## config.mk

```make
export PLATFORM = ihp-sg13g2
export DESIGN_NAME = tmp_controller_flat
export DESIGN_NICKNAME = d
export VERILOG_FILES = /design/src/rtl/jtag_types_pkg.sv /design/src/rtl/tmp_controller_if.sv /design/src/rtl/tmp_status_reg.sv /design/src/rtl/tmp_controller.sv /design/src/flat_wrapper.sv
export SDC_FILE = /design/constraint.sdc
export NUM_CORES = 1
export LEC_CHECK = 0
export BUFFER_PORTS_ARGS = -buffer_cell sg13g2_buf_4
export CORE_AREA = 35 35 98 101
export CTS_CLUSTER_SIZE = 7
export DETAILED_ROUTE_END_ITERATION = 16
export DIE_AREA = 0 0 133 136
export GPL_ROUTABILITY_DRIVEN = 0
export PLACE_DENSITY = 0.34
export SLEW_MARGIN = 20
export SYNTH_ARGS = -nofsm -noshare
export SYNTH_HDL_FRONTEND = slang
export SYNTH_SLANG_ARGS = --single-unit
```

## constraint.sdc

```tcl
create_clock -name TCK -period 0.8 [get_ports TCK]
set_input_delay 0.16 -clock TCK [delete_from_list [all_inputs] [get_ports TCK]]
set_output_delay 0.16 -clock TCK [all_outputs]
set_load 0.02 [all_outputs]
```

## src/rtl/jtag_types_pkg.sv

```systemverilog
// Shared JTAG types for the Test-Mode-Persistence (TMP) controller.
//   tmp_state_t  : persistence FSM states
//   TMP_STATUS_W : default width of the TMP status data register
package jtag_types_pkg;

  typedef enum logic [1:0] {
    TMP_OFF   = 2'd0,
    TMP_ON    = 2'd1,
    TMP_ARMED = 2'd2
  } tmp_state_t;

  localparam int unsigned TMP_STATUS_W = 2;

endpackage

```

## src/rtl/tmp_controller_if.sv

```systemverilog
// TAP-side signal bundle for tmp_controller.
//   master : TAP/decoder side, drives strobes and serial in, observes outputs
//   slave  : tmp_controller, consumes strobes, drives tmp_tdo/bsr_mode/persist_on
interface tmp_controller_if;
  logic update_ir;
  logic test_logic_reset;
  logic capture_dr;
  logic shift_dr;
  logic clamp_hold_decode;
  logic clamp_release_decode;
  logic bypass_decode;
  logic test_mode_decode;
  logic tmp_select;
  logic tdi;
  logic tmp_tdo;
  logic bsr_mode;
  logic persist_on;

  modport master (
    output update_ir, test_logic_reset, capture_dr, shift_dr,
    output clamp_hold_decode, clamp_release_decode, bypass_decode, test_mode_decode,
    output tmp_select, tdi,
    input  tmp_tdo, bsr_mode, persist_on
  );

  modport slave (
    input  update_ir, test_logic_reset, capture_dr, shift_dr,
    input  clamp_hold_decode, clamp_release_decode, bypass_decode, test_mode_decode,
    input  tmp_select, tdi,
    output tmp_tdo, bsr_mode, persist_on
  );
endinterface

```

## src/rtl/tmp_status_reg.sv

```systemverilog
// Capture/shift data register (no update stage).
//   clk, rst_n : clock, async active-low reset (clears q)
//   sel        : register selected; capture/shift ignored otherwise
//   capture_dr : load cap_val (wins over shift_dr)
//   shift_dr   : shift right, tdi enters at MSB, q[0] is the serial out
//   cap_val    : parallel capture value
//   q          : register contents
module tmp_status_reg #(
  parameter int unsigned Width = 2
) (
  input  logic             clk,
  input  logic             rst_n,
  input  logic             sel,
  input  logic             capture_dr,
  input  logic             shift_dr,
  input  logic             tdi,
  input  logic [Width-1:0] cap_val,
  output logic [Width-1:0] q
);

  logic [Width-1:0] q_d, q_q;

  always_comb begin
    q_d = q_q;
    if (sel) begin
      if (capture_dr) begin
        q_d = cap_val;
      end else if (shift_dr) begin
        q_d = {tdi, q_q[Width-1:1]};
      end
    end
  end

  always_ff @(posedge clk or negedge rst_n) begin
    if (!rst_n) begin
      q_q <= '0;
    end else begin
      q_q <= q_d;
    end
  end

  assign q = q_q;

endmodule

```

## src/rtl/tmp_controller.sv

```systemverilog
// Test-Mode-Persistence controller for the JTAG TAP.
// Keeps boundary scan in test mode across Test-Logic-Reset while persistence is on,
// drives bsr_mode and owns the TMP status data register.
//   TCK   : TAP clock
//   nTRST : async active-low reset
//   tap   : strobes in (update_ir, test_logic_reset, capture_dr, shift_dr, *_decode,
//           tmp_select, tdi), outputs tmp_tdo, bsr_mode, persist_on
module tmp_controller
  import jtag_types_pkg::*;
#(
  parameter int unsigned STATUS_W      = TMP_STATUS_W,
  parameter bit          RESET_PERSIST = 1'b0
) (
  input  logic             TCK,
  input  logic             nTRST,
  tmp_controller_if.slave  tap
);

  localparam tmp_state_t ResetState = RESET_PERSIST ? TMP_ON : TMP_OFF;

  tmp_state_t state_d, state_q;
  logic       bsr_mode_d, bsr_mode_q;

  // Next state. test_logic_reset beats update_ir; decode priority is
  // clamp_hold > clamp_release > test_mode > bypass.
  always_comb begin
    state_d    = state_q;
    bsr_mode_d = bsr_mode_q;
    if (tap.test_logic_reset) begin
      // TMP_ON persists through TLR; only an armed release drops out.
      if (state_q == TMP_ARMED) begin
        state_d = TMP_OFF;
      end
      bsr_mode_d = (state_d != TMP_OFF);
    end else if (tap.update_ir) begin
      case (state_q)
        TMP_OFF: begin
          if (tap.clamp_hold_decode) state_d = TMP_ON;
        end
        TMP_ON: begin
          if (!tap.clamp_hold_decode && tap.clamp_release_decode) state_d = TMP_ARMED;
        end
        TMP_ARMED: begin
          if (tap.clamp_hold_decode) begin
            state_d = TMP_ON;
          end else if (tap.clamp_release_decode) begin
            state_d = TMP_OFF;
          end else if (tap.test_mode_decode) begin
            state_d = TMP_ON;
          end else begin
            state_d = TMP_OFF;
          end
        end
        default: state_d = TMP_OFF;
      endcase
      bsr_mode_d = (state_d != TMP_OFF) | tap.test_mode_decode;
    end
  end

  always_ff @(posedge TCK or negedge nTRST) begin
    if (!nTRST) begin
      state_q    <= ResetState;
      bsr_mode_q <= RESET_PERSIST;
    end else begin
      state_q    <= state_d;
      bsr_mode_q <= bsr_mode_d;
    end
  end

  logic [STATUS_W-1:0] cap_val;
  logic [STATUS_W-1:0] status_q;

  always_comb begin
    cap_val    = '0;
    cap_val[0] = (state_q != TMP_OFF);
    cap_val[1] = (state_q == TMP_ARMED);
  end

  tmp_status_reg #(
    .Width (STATUS_W)
  ) u_status (
    .clk        (TCK),
    .rst_n      (nTRST),
    .sel        (tap.tmp_select),
    .capture_dr (tap.capture_dr),
    .shift_dr   (tap.shift_dr),
    .tdi        (tap.tdi),
    .cap_val    (cap_val),
    .q          (status_q)
  );

  assign tap.tmp_tdo    = status_q[0];
  assign tap.bsr_mode   = bsr_mode_q;
  assign tap.persist_on = (state_q != TMP_OFF);

endmodule

```

## src/flat_wrapper.sv

```systemverilog
// flat-port wrapper written by rule: the top's interface ports become plain ports
module tmp_controller_flat import jtag_types_pkg::*;
#(
  parameter int unsigned STATUS_W      = TMP_STATUS_W,
  parameter bit          RESET_PERSIST = 1'b0
)
  (TCK, nTRST, tap_update_ir, tap_test_logic_reset, tap_capture_dr, tap_shift_dr, tap_clamp_hold_decode, tap_clamp_release_decode, tap_bypass_decode, tap_test_mode_decode, tap_tmp_select, tap_tdi, tap_tmp_tdo, tap_bsr_mode, tap_persist_on);
  tmp_controller_if tap_i ();
  input  logic TCK;
  input  logic nTRST;
  input wire logic [$bits(tap_i.update_ir)-1:0] tap_update_ir;
  input wire logic [$bits(tap_i.test_logic_reset)-1:0] tap_test_logic_reset;
  input wire logic [$bits(tap_i.capture_dr)-1:0] tap_capture_dr;
  input wire logic [$bits(tap_i.shift_dr)-1:0] tap_shift_dr;
  input wire logic [$bits(tap_i.clamp_hold_decode)-1:0] tap_clamp_hold_decode;
  input wire logic [$bits(tap_i.clamp_release_decode)-1:0] tap_clamp_release_decode;
  input wire logic [$bits(tap_i.bypass_decode)-1:0] tap_bypass_decode;
  input wire logic [$bits(tap_i.test_mode_decode)-1:0] tap_test_mode_decode;
  input wire logic [$bits(tap_i.tmp_select)-1:0] tap_tmp_select;
  input wire logic [$bits(tap_i.tdi)-1:0] tap_tdi;
  output wire logic [$bits(tap_i.tmp_tdo)-1:0] tap_tmp_tdo;
  output wire logic [$bits(tap_i.bsr_mode)-1:0] tap_bsr_mode;
  output wire logic [$bits(tap_i.persist_on)-1:0] tap_persist_on;
  assign tap_i.update_ir = tap_update_ir;
  assign tap_i.test_logic_reset = tap_test_logic_reset;
  assign tap_i.capture_dr = tap_capture_dr;
  assign tap_i.shift_dr = tap_shift_dr;
  assign tap_i.clamp_hold_decode = tap_clamp_hold_decode;
  assign tap_i.clamp_release_decode = tap_clamp_release_decode;
  assign tap_i.bypass_decode = tap_bypass_decode;
  assign tap_i.test_mode_decode = tap_test_mode_decode;
  assign tap_i.tmp_select = tap_tmp_select;
  assign tap_i.tdi = tap_tdi;
  assign tap_tmp_tdo = tap_i.tmp_tdo;
  assign tap_bsr_mode = tap_i.bsr_mode;
  assign tap_persist_on = tap_i.persist_on;
  tmp_controller #(.STATUS_W(STATUS_W), .RESET_PERSIST(RESET_PERSIST)) u_core (.TCK(TCK), .nTRST(nTRST), .tap(tap_i));
endmodule
```

==> metrics, run 1 <==
port buffer count 13; DRT Metal2 WL 613 µm; status completed; vias 297; syn_nets 48; Area contributors post-synth dfrbpq_1 46%, nand2b_1 6.8%, nand3_1 6.8%; final worst slack 67.6 ps; syn_area_per_cell 14.8 µm²; register area share after synthesis 46.1%; vias in the first global route 316; Post-Place Worst Slack 134 ps; Pins Over Slew Limit 0; Core ar. 0.00380 mm²; DRC viols 0; clock sinks 5; Post-CTS Setup Bufs 0; max incr delay on CP 210 ps; Initial Util 14.0%; DR vias/cell 5.60; Die Width 133 µm; Crit path max-delay family flip-flops; Post-synth top flop dfrbpq_1; setup TNS 0 ps; top post-synthesis cells by count 5 x dfrbpq_1, 4 x nand2b_1, 4 x nand3_1, 4 x nor2b_1, 4 x o21ai_1; top-area cell type share of the netlist area 46.1%; Required @ worst endpoint 640 ps; # hold bufs at CTS 0; Final min period 732 ps; Core Rows 16; Ys Warns 1; Fin. Hold Viols 0; Root Driver buf_2; CP Launch Point u_core.state_q[1]$_DFFE_PN0P_; flop and latch count out of synthesis 5; Mapped Cells 36; Metal4 wire len 2 µm; largest net degree at the start of global routing 7; largest family of logic cells by synthesized area simple AND/OR/NAND/NOR gates; CTS tree done; Worst Path Buf+Inv 1; max_cap viols 0; Achievable Freq 1.37 GHz; Post-Syn Area 532 µm²; Pleak 193 nW; RSZ-0062 raised after global routing no; XOR/XNOR Fraction of Synth Area 0%; Antenna Cells 0; synthesis-to-layout area growth 42.3%; H-tree lvl count 1; Cell variety after synth 14; routed wire length 1.45 mm; WP depth 2; die boundary height 136 µm; Worst slew margin 96.3%; worst skew pair latency 140 ps; TritonRoute pass-1 iters 4; hold_ws 219 ps; DR WL/cell 27.4 µm; Max IR drop VDD 0.00400 V; period utilization 91.5%; Layout Nets 66; Reg2Reg Setup Slack 180 ps; TAP cells 0; most frequent cell after synthesis dfrbpq_1; Top-Level Pins 15; Max FO, Critical Path 6; final core utilization 19.9%; power density cells 947 mW/mm²; Slowest-stage cell, CP dfrbpq_2; Detail Route Metal3 WL 837 µm; DRT antenna net count 0; HP Class input pin to async pin; GRT Overall Usage 1.13%; Final Power 717 µW; max-fanout violation count 0; post-synthesis mux area share 0%; share of cells above drive strength 1 35.8%; clock transition at the registers of the reported paths 40 ps; first-pass GRT wire length 2.07 mm; Final setup viols 0; Reg2Reg Depth 3; compound-gate portion of the synthesized area 21.1%; Worst Clk Skew 0.590 ps; data arrival time of the worst path 570 ps; crit-path cells or2_1, buf_4; simple-gate area share of the yosys netlist 29.7%; Worst R2R Start u_core.state_q[1]$_DFFE_PN0P_; CP endpoint kind output port; initial antenna violation count 0; type of origin of the critical path flip-flop; crit path kind flip-flop to output port; CTS Buf Count 3; total congestion overflow 0; Die Area 0.0181 mm²; Clock Tree Buf Depth 2; initial drt markers 11; Detailed Place HPWL 1.24 mm; Synth area leader dfrbpq_1; worst slew pin tran 93.5 ps
power by group:
| part | switching (mW) | internal [mW] |
|---|---|---|
| registers | 0.0271 | 0.393 |
| clock network | 0.0613 | 0.0772 |
| logic | 0.0700 | 0.0878 |
stage by stage:
stage	cells	cell area (µm²)
after detailed placement	49	720
after global routing	53	757
after floorplan	36	532
after CTS	53	753
after global placement	49	720
final	53	757
path summary, 6_finish.rpt:
| check | endpoint |
|---|---|
| hold / removal | u_core.state_q[1]$_DFFE_PN0P_ |
| setup reg to reg | u_core.u_status.q[0]$_DFFE_PN0P_ |
| hold reg to reg | u_core.tap.bsr_mode$_DFFE_PN0P_ |
| max in group asynchronous | u_core.u_status.q[0]$_DFFE_PN0P_ |
| setup / recovery | tap_persist_on |
| min in group TCK | u_core.u_status.q[1]$_DFFE_PN0P_ |
state kept, by name, summed over array words and instances (netlist names):
register,count
u_core.state_q,2
u_core.u_status.q,2
u_core.tap.bsr_mode,1
routing by layer:
metal	up-vias	part of all wire, %	global-route usage [%]
Metal5	-	0	0
Metal4	0	0.14	0
Metal3	2	58	2.13
Metal2	132	42	2.43
Metal1	163	-	-
layout by cell type, fill, tap and decap left out, types with 2 or more instances in the layout:
| master | count |
|---|---|
| buf_4 | 13 |
| a21oi_1 | 2 |
| nand2b_1 | 4 |
| o21ai_1 | 4 |
| nand3_1 | 4 |
| a21o_1 | 2 |
| inv_1 | 4 |
| dfrbpq_2 | 2 |
| buf_2 | 3 |
| dfrbpq_1 | 3 |
| a22oi_1 | 3 |
| nor2b_1 | 4 |
area by class of cell:
class                   count  area, µm²
flip-flops and latches      5        249
clock inverters             1       5.44
clock buffers               3       27.2
repair buffers             13        189
multi-input cells          28        270
fillers                   285       3050
inverters                   3       16.3
cells by family (layout without fill, tap and decap cells):
family / Yosys count / count (layout)
DFF: 5 / 5
and+or+nand+nor: 17 / 17
AOI/OAI and AO/OA: 11 / 11
buffers and inverters: 3 / 20
repair_timing:
| action | 4_1_cts | 5_1_grt |
|---|---|---|
| gates resized for setup | 0 | 2 |
| setup endpoints to repair | 0 | 1 |
| hold endpoints to repair | 0 | 0 |
Power figures use the tool's default switching activity.
==> run 2, diff against run 1 <==
CORE_AREA = 18 18 81 84   (was 35 35 98 101)
CTS_CLUSTER_SIZE = unset   (was 7)
DIE_AREA = 0 0 99 102   (was 0 0 133 136)
==> run 2 against run 1 <==
Worst setup slack improved by 6.5 ps. Sequential power about the same. Flip-flop and latch count unchanged. Critical endpoint unchanged. Critical path depth unchanged. Largest cell class unchanged. Core utilization decreased by 1.0 points.
==> metrics, run 2 (synthesized netlist as in run 1, its figures left out) <==
CTS tree done; TAP cells 0 (unchanged); Die Area 0.0101 mm² (-44%); Antenna Cells 0 (unchanged); max-fanout violation count 0 (unchanged); hold_ws 214 ps (-5.29 ps); Slowest-stage cell, CP dfrbpq_2; Clk pwr share 19.6% (+0.3 points); status completed; power share of the combinational group 21.8% (-0.2 points); Top-Level Pins 15 (unchanged); worst skew pair latency 140 ps (about the same); Root Driver buf_2; Final Power 716 µW (-0.18%); Reg2Reg Setup Slack 190 ps (about the same); Max IR drop VDD 0.00264 V (-34%); Worst slew margin 96.5% (+0.27 points); max incr delay on CP 210 ps (about the same); setup TNS 0 ps (unchanged); Worst Clk Skew 0.119 ps (-0.471 ps); data arrival time of the worst path 570 ps (about the same); synthesis-to-layout area growth 42.3% (unchanged); crit-path cells or2_1, buf_4; HP Class input pin to async pin; clock sinks 5 (unchanged); Pleak 205 nW (+6.2%); power density cells 946 mW/mm² (-0.18%); Layout Nets 66 (unchanged); max_cap viols 0 (unchanged); Max FO, Critical Path 6 (unchanged); Flop pwr share 58.6% (about the same); Fin. Hold Viols 0 (unchanged); initial antenna violation count 0 (unchanged); Initial Util 13.3% (-0.72 points); first-pass GRT wire length 2.07 mm (unchanged); crit path kind flip-flop to output port; final worst slack 74.1 ps (+6.47 ps); TritonRoute pass-1 iters 2 (-2); Detailed Place HPWL 980 µm (-21%); Achievable Freq 1.38 GHz (+0.89%); filler instances 303 (+6.3%); Post-Place Worst Slack 141 ps (+6.96 ps); clock transition at the registers of the reported paths 40 ps (about the same); sw frac 22.0% (-0.13 points); RSZ-0062 raised after global routing no; DR WL/cell 22.5 µm (-18%); Core Rows 17 (+1); share of cells above drive strength 1 35.8% (unchanged); NetSw 157 µW (-0.76%); Core ar. 0.00401 mm² (+5.4%); H-tree lvl count 1 (unchanged); largest net degree at the start of global routing 7 (unchanged); r2r endpoint u_core.u_status.q[0]$_DFFE_PN0P_; CP endpoint kind output port; Required @ worst endpoint 640 ps (about the same); total congestion overflow 0 (unchanged); period utilization 90.7% (-0.81 points); # hold bufs at CTS 0 (unchanged); vias in the first global route 325 (+2.8%); DRT antenna net count 0 (unchanged); worst slew pin tran 86.7 ps (-6.85 ps); DRC viols 0 (unchanged); initial drt markers 32 (+21); Final setup viols 0 (unchanged); DR vias/cell 5.49 (-2.0%); CTS Buf Count 3 (unchanged); vias 291 (-2.0%); Worst R2R Start u_core.state_q[1]$_DFFE_PN0P_; Die Width 99 µm (-26%); Clock Tree Buf Depth 2 (unchanged); Pins Over Slew Limit 0 (unchanged); type of origin of the critical path flip-flop; GRT Overall Usage 1.95% (+0.82 points); Final min period 726 ps (-6.47 ps); Internal Power 558 µW (about the same); routed wire length 1.19 mm (-18%); port buffer count 13 (unchanged); die boundary height 102 µm (-25%); Reg2Reg Depth 3 (unchanged); most common cell after layout, fill and taps aside buf_4
run 2: cell counts in the layout (fill, tap and decap cells not counted):
Identical to the previous run, type by type.
run 2: worst max path at each step:
stage	to	slack, ps	from	depth (start not counted)
floorplan	u_core.u_status.q[0]$_DFFE_PN0P_	160	u_core.state_q[1]$_DFFE_PN0P_	3
global placement	u_core.state_q[1]$_DFFE_PN0P_	130	tap_update_ir	4
detailed placement	u_core.state_q[1]$_DFFE_PN0P_	140	tap_update_ir	4
CTS	tap_persist_on	20	u_core.state_q[1]$_DFFE_PN0P_	2
global route	tap_persist_on	20	u_core.state_q[0]$_DFFE_PN0P_	2
finish	tap_persist_on	70	u_core.state_q[1]$_DFFE_PN0P_	2
run 2: routing by layer:
layer	part of all wire [%]	GRT usage [%]	vias up	wire length (µm)
Metal3	52	3.34	2	626
Metal4	0.42	0	0	5
Metal5	0	0	-	0
Metal1	-	-	164	-
Metal2	47	4.56	125	561
run 2: power by group through the flow:
| stage | Combinational (mW) | Clock, mW | Sequential, mW |
|---|---|---|---|
| final | 0.156 | 0.141 | 0.419 |
| after floorplan | 0.0642 | 0 | 0.423 |
| after global placement | 0.160 | 0 | 0.420 |
| after detailed placement | 0.158 | 0 | 0.420 |
| after CTS | 0.159 | 0.146 | 0.417 |
| after global routing | 0.177 | 0.161 | 0.426 |
run 2: critical path: cells and delay by family (launching register included):
kind	cells	cell delay, ps
flops	1	210
simple gates	1	130
buf+inv	1	90
run 2: what timing repair did:
item,4_1_cts,5_1_grt
resized for setup,0,2
setup buffers,0,0
setup endpoints to repair,0,1
endpoints found under the hold margin,0,0
run 2: area by class of cell:
| cell class | count | area (µm²) | share of cell area, % |
|---|---|---|---|
| timing repair buffer | 13 | 189 | 24.9 |
| inverter | 3 | 16.3 | 2.16 |
| sequential | 5 | 249 | 32.9 |
| clock buffer | 3 | 27.2 | 3.60 |
| clock inverter | 1 | 5.44 | 0.719 |
| multi-input combinational | 28 | 270 | 35.7 |
run 2: per-stage QoR:
stage	area [µm²]	std cells	utilization (%)
6_report	757	53	18.9
2_1_floorplan	532	36	-
3_5_place_dp	720	49	18.0
5_1_grt	757	53	18.9
4_1_cts	753	53	18.8
3_3_place_gp	720	49	18.0
==> run 3, diff against run 2 <==
--- a/config.mk
+++ b/config.mk
@@ -7,9 +7,12 @@
 export LEC_CHECK = 0
 export BUFFER_PORTS_ARGS = -buffer_cell sg13g2_buf_4
+export CAP_MARGIN = 5
+export CELL_PAD_IN_SITES_DETAIL_PLACEMENT = 1
+export CELL_PAD_IN_SITES_GLOBAL_PLACEMENT = 1
 export CORE_AREA = 18 18 81 84
 export DETAILED_ROUTE_END_ITERATION = 16
 export DIE_AREA = 0 0 99 102
 export GPL_ROUTABILITY_DRIVEN = 0
-export PLACE_DENSITY = 0.34
+export PLACE_DENSITY = 0.41
 export SLEW_MARGIN = 20
 export SYNTH_ARGS = -nofsm -noshare
==> constraint.sdc (replaced) <==
create_clock -name TCK -period 0.8 [get_ports TCK]
set_input_delay 0.16 -clock TCK [delete_from_list [all_inputs] [get_ports TCK]]
set_output_delay 0.16 -clock TCK [all_outputs]
set_load 0.005 [all_outputs]
==> run 3 against run 2 <==
Core utilization unchanged. Sequential share of layout area unchanged. Flip-flop and latch count did not move. Fmax grew 0.81%. Critical endpoint unchanged. Combinational power decreased by 12%. Worst setup slack gained 5.8 ps. Non-clock buffer count unchanged. Register-to-register slack about the same. Highest routed layer is now Metal3. Largest cell class unchanged.
==> metrics, run 3 (synthesized netlist as in run 1, its figures left out) <==
routed wire length 1.22 mm (+2.6%); CTS Buf Count 3 (unchanged); DRT antenna net count 0 (unchanged); TAP cells 0 (unchanged); setup TNS 0 ps (unchanged); Detail Route Metal3 WL 611 µm (-2.4%); DR vias/cell 5.53 (+0.69%); initial antenna violation count 0 (unchanged); vias in the first global route 341 (+4.9%); largest net degree at the start of global routing 7 (unchanged); hold_ws 212 ps (-1.94 ps); Layout Nets 66 (unchanged); CP endpoint kind output port; die boundary height 102 µm (unchanged); # hold bufs at CTS 0 (unchanged); Max FO, Critical Path 6 (unchanged); crit-path cells or2_1, buf_4; Clock Tree Buf Depth 2 (unchanged); total congestion overflow 0 (unchanged); RSZ-0062 raised after global routing no; H-tree lvl count 1 (unchanged); Worst slew margin 96.3% (-0.24 points); port buffer count 13 (unchanged); status completed; max incr delay on CP 210 ps (about the same); Die Area 0.0101 mm² (unchanged); Top-Level Pins 15 (unchanged); DRC viols 0 (unchanged); filler instances 312 (+3.0%); Worst Clk Skew 6.92 ps (+6.80 ps); data arrival time of the worst path 560 ps (about the same); Antenna Cells 0 (unchanged); Pins Over Slew Limit 0 (unchanged); Initial Util 13.3% (unchanged); Final setup viols 0 (unchanged); Required @ worst endpoint 640 ps (about the same); Detailed Place HPWL 1.02 mm (+4.3%); synthesis-to-layout area growth 42.3% (unchanged); worst slew pin tran 92.6 ps (+5.98 ps); power density cells 926 mW/mm² (-2.1%); DR WL/cell 23.1 µm (+2.6%); Core Rows 17 (unchanged); clock transition at the registers of the reported paths 40 ps (about the same); initial drt markers 33 (+3.1%); Slowest-stage cell, CP dfrbpq_2; Achievable Freq 1.39 GHz (+0.81%); Fin. Hold Viols 0 (unchanged); vias 293 (+0.69%); Post-CTS Setup Bufs 0 (unchanged); HP Class input pin to async pin; Core ar. 0.00401 mm² (unchanged); DRT Metal2 WL 612 µm (+9.1%); worst skew pair latency 140 ps (about the same); CTS tree done; Root Driver buf_2; max_cap viols 0 (unchanged); type of origin of the critical path flip-flop; Pleak 202 nW (-1.5%); Final min period 720 ps (-5.81 ps); period utilization 90.0% (-0.73 points); Die Width 99 µm (unchanged); Metal4 wire len 0 µm (-100%); most common cell after layout, fill and taps aside buf_4; clock sinks 5 (unchanged); Max IR drop VDD 0.00787 V (+200%); max-fanout violation count 0 (unchanged); TritonRoute pass-1 iters 3 (+1); first-pass GRT wire length 2.10 mm (+1.7%); GRT Overall Usage 1.98% (+0.031 points); crit path kind flip-flop to output port; share of cells above drive strength 1 35.8% (unchanged)
[run 3: report_power, final]
group / internal [mW] / switching [mW]
Clock: 0.0773 / 0.0645
Combinational: 0.0873 / 0.0507
Sequential: 0.393 / 0.0278
[run 3: area by class of cell]
class	instances	area (µm²)	area share, %
clock buffers	3	27.2	3.60
multi-input cells	28	270	35.7
inverters	3	16.3	2.16
flip-flops and latches	5	249	32.9
repair buffers	13	189	24.9
clock inverters	1	5.44	0.719
[run 3: routing by layer]
metal	vias to the layer above	global-route usage [%]	part of all wire (%)
Metal1	163	-	-
Metal2	130	4.61	50
Metal3	0	3.42	50
Metal4	0	0	0
Metal5	-	0	0
[run 3: path summary, 6_finish.rpt]
path,startpoint,endpoint,slack [ps],depth (start not counted)
setup / recovery,u_core.state_q[0]$_DFFE_PN0P_,tap_persist_on,80,2
hold / removal,nTRST,u_core.state_q[0]$_DFFE_PN0P_,210,1
setup reg to reg,u_core.state_q[0]$_DFFE_PN0P_,u_core.state_q[1]$_DFFE_PN0P_,190,3
hold reg to reg,u_core.state_q[0]$_DFFE_PN0P_,u_core.tap.bsr_mode$_DFFE_PN0P_,330,2
max in group asynchronous,nTRST,u_core.state_q[1]$_DFFE_PN0P_,560,1
min in group TCK,tap_tmp_select,u_core.u_status.q[0]$_DFFE_PN0P_,220,3
[run 3: stage by stage]
step | utilization [%] | power, mW | instance area (µm²) | std cells | worst slack, ps
after CTS | 18.8 | 0.705 | 753 | 53 | 32.5
final | 18.9 | 0.701 | 757 | 53 | 79.9
after detailed placement | 18.0 | 0.562 | 720 | 49 | 125
after floorplan | - | 0.470 | 532 | 36 | 222
after global routing | 18.9 | 0.741 | 757 | 53 | 36.2
after global placement | 18.0 | 0.563 | 720 | 49 | 129
[run 3: worst max-delay path: cells and delay by family, from the launching register on]
kind	cells	cell delay, ps
buf+inv	1	80
simple gates	1	120
flops	1	210
[run 3: what timing repair did]
item,4_1_cts,5_1_grt
resized for setup,0,2
endpoints found under the hold margin,0,0
endpoints found under the setup margin,0,1
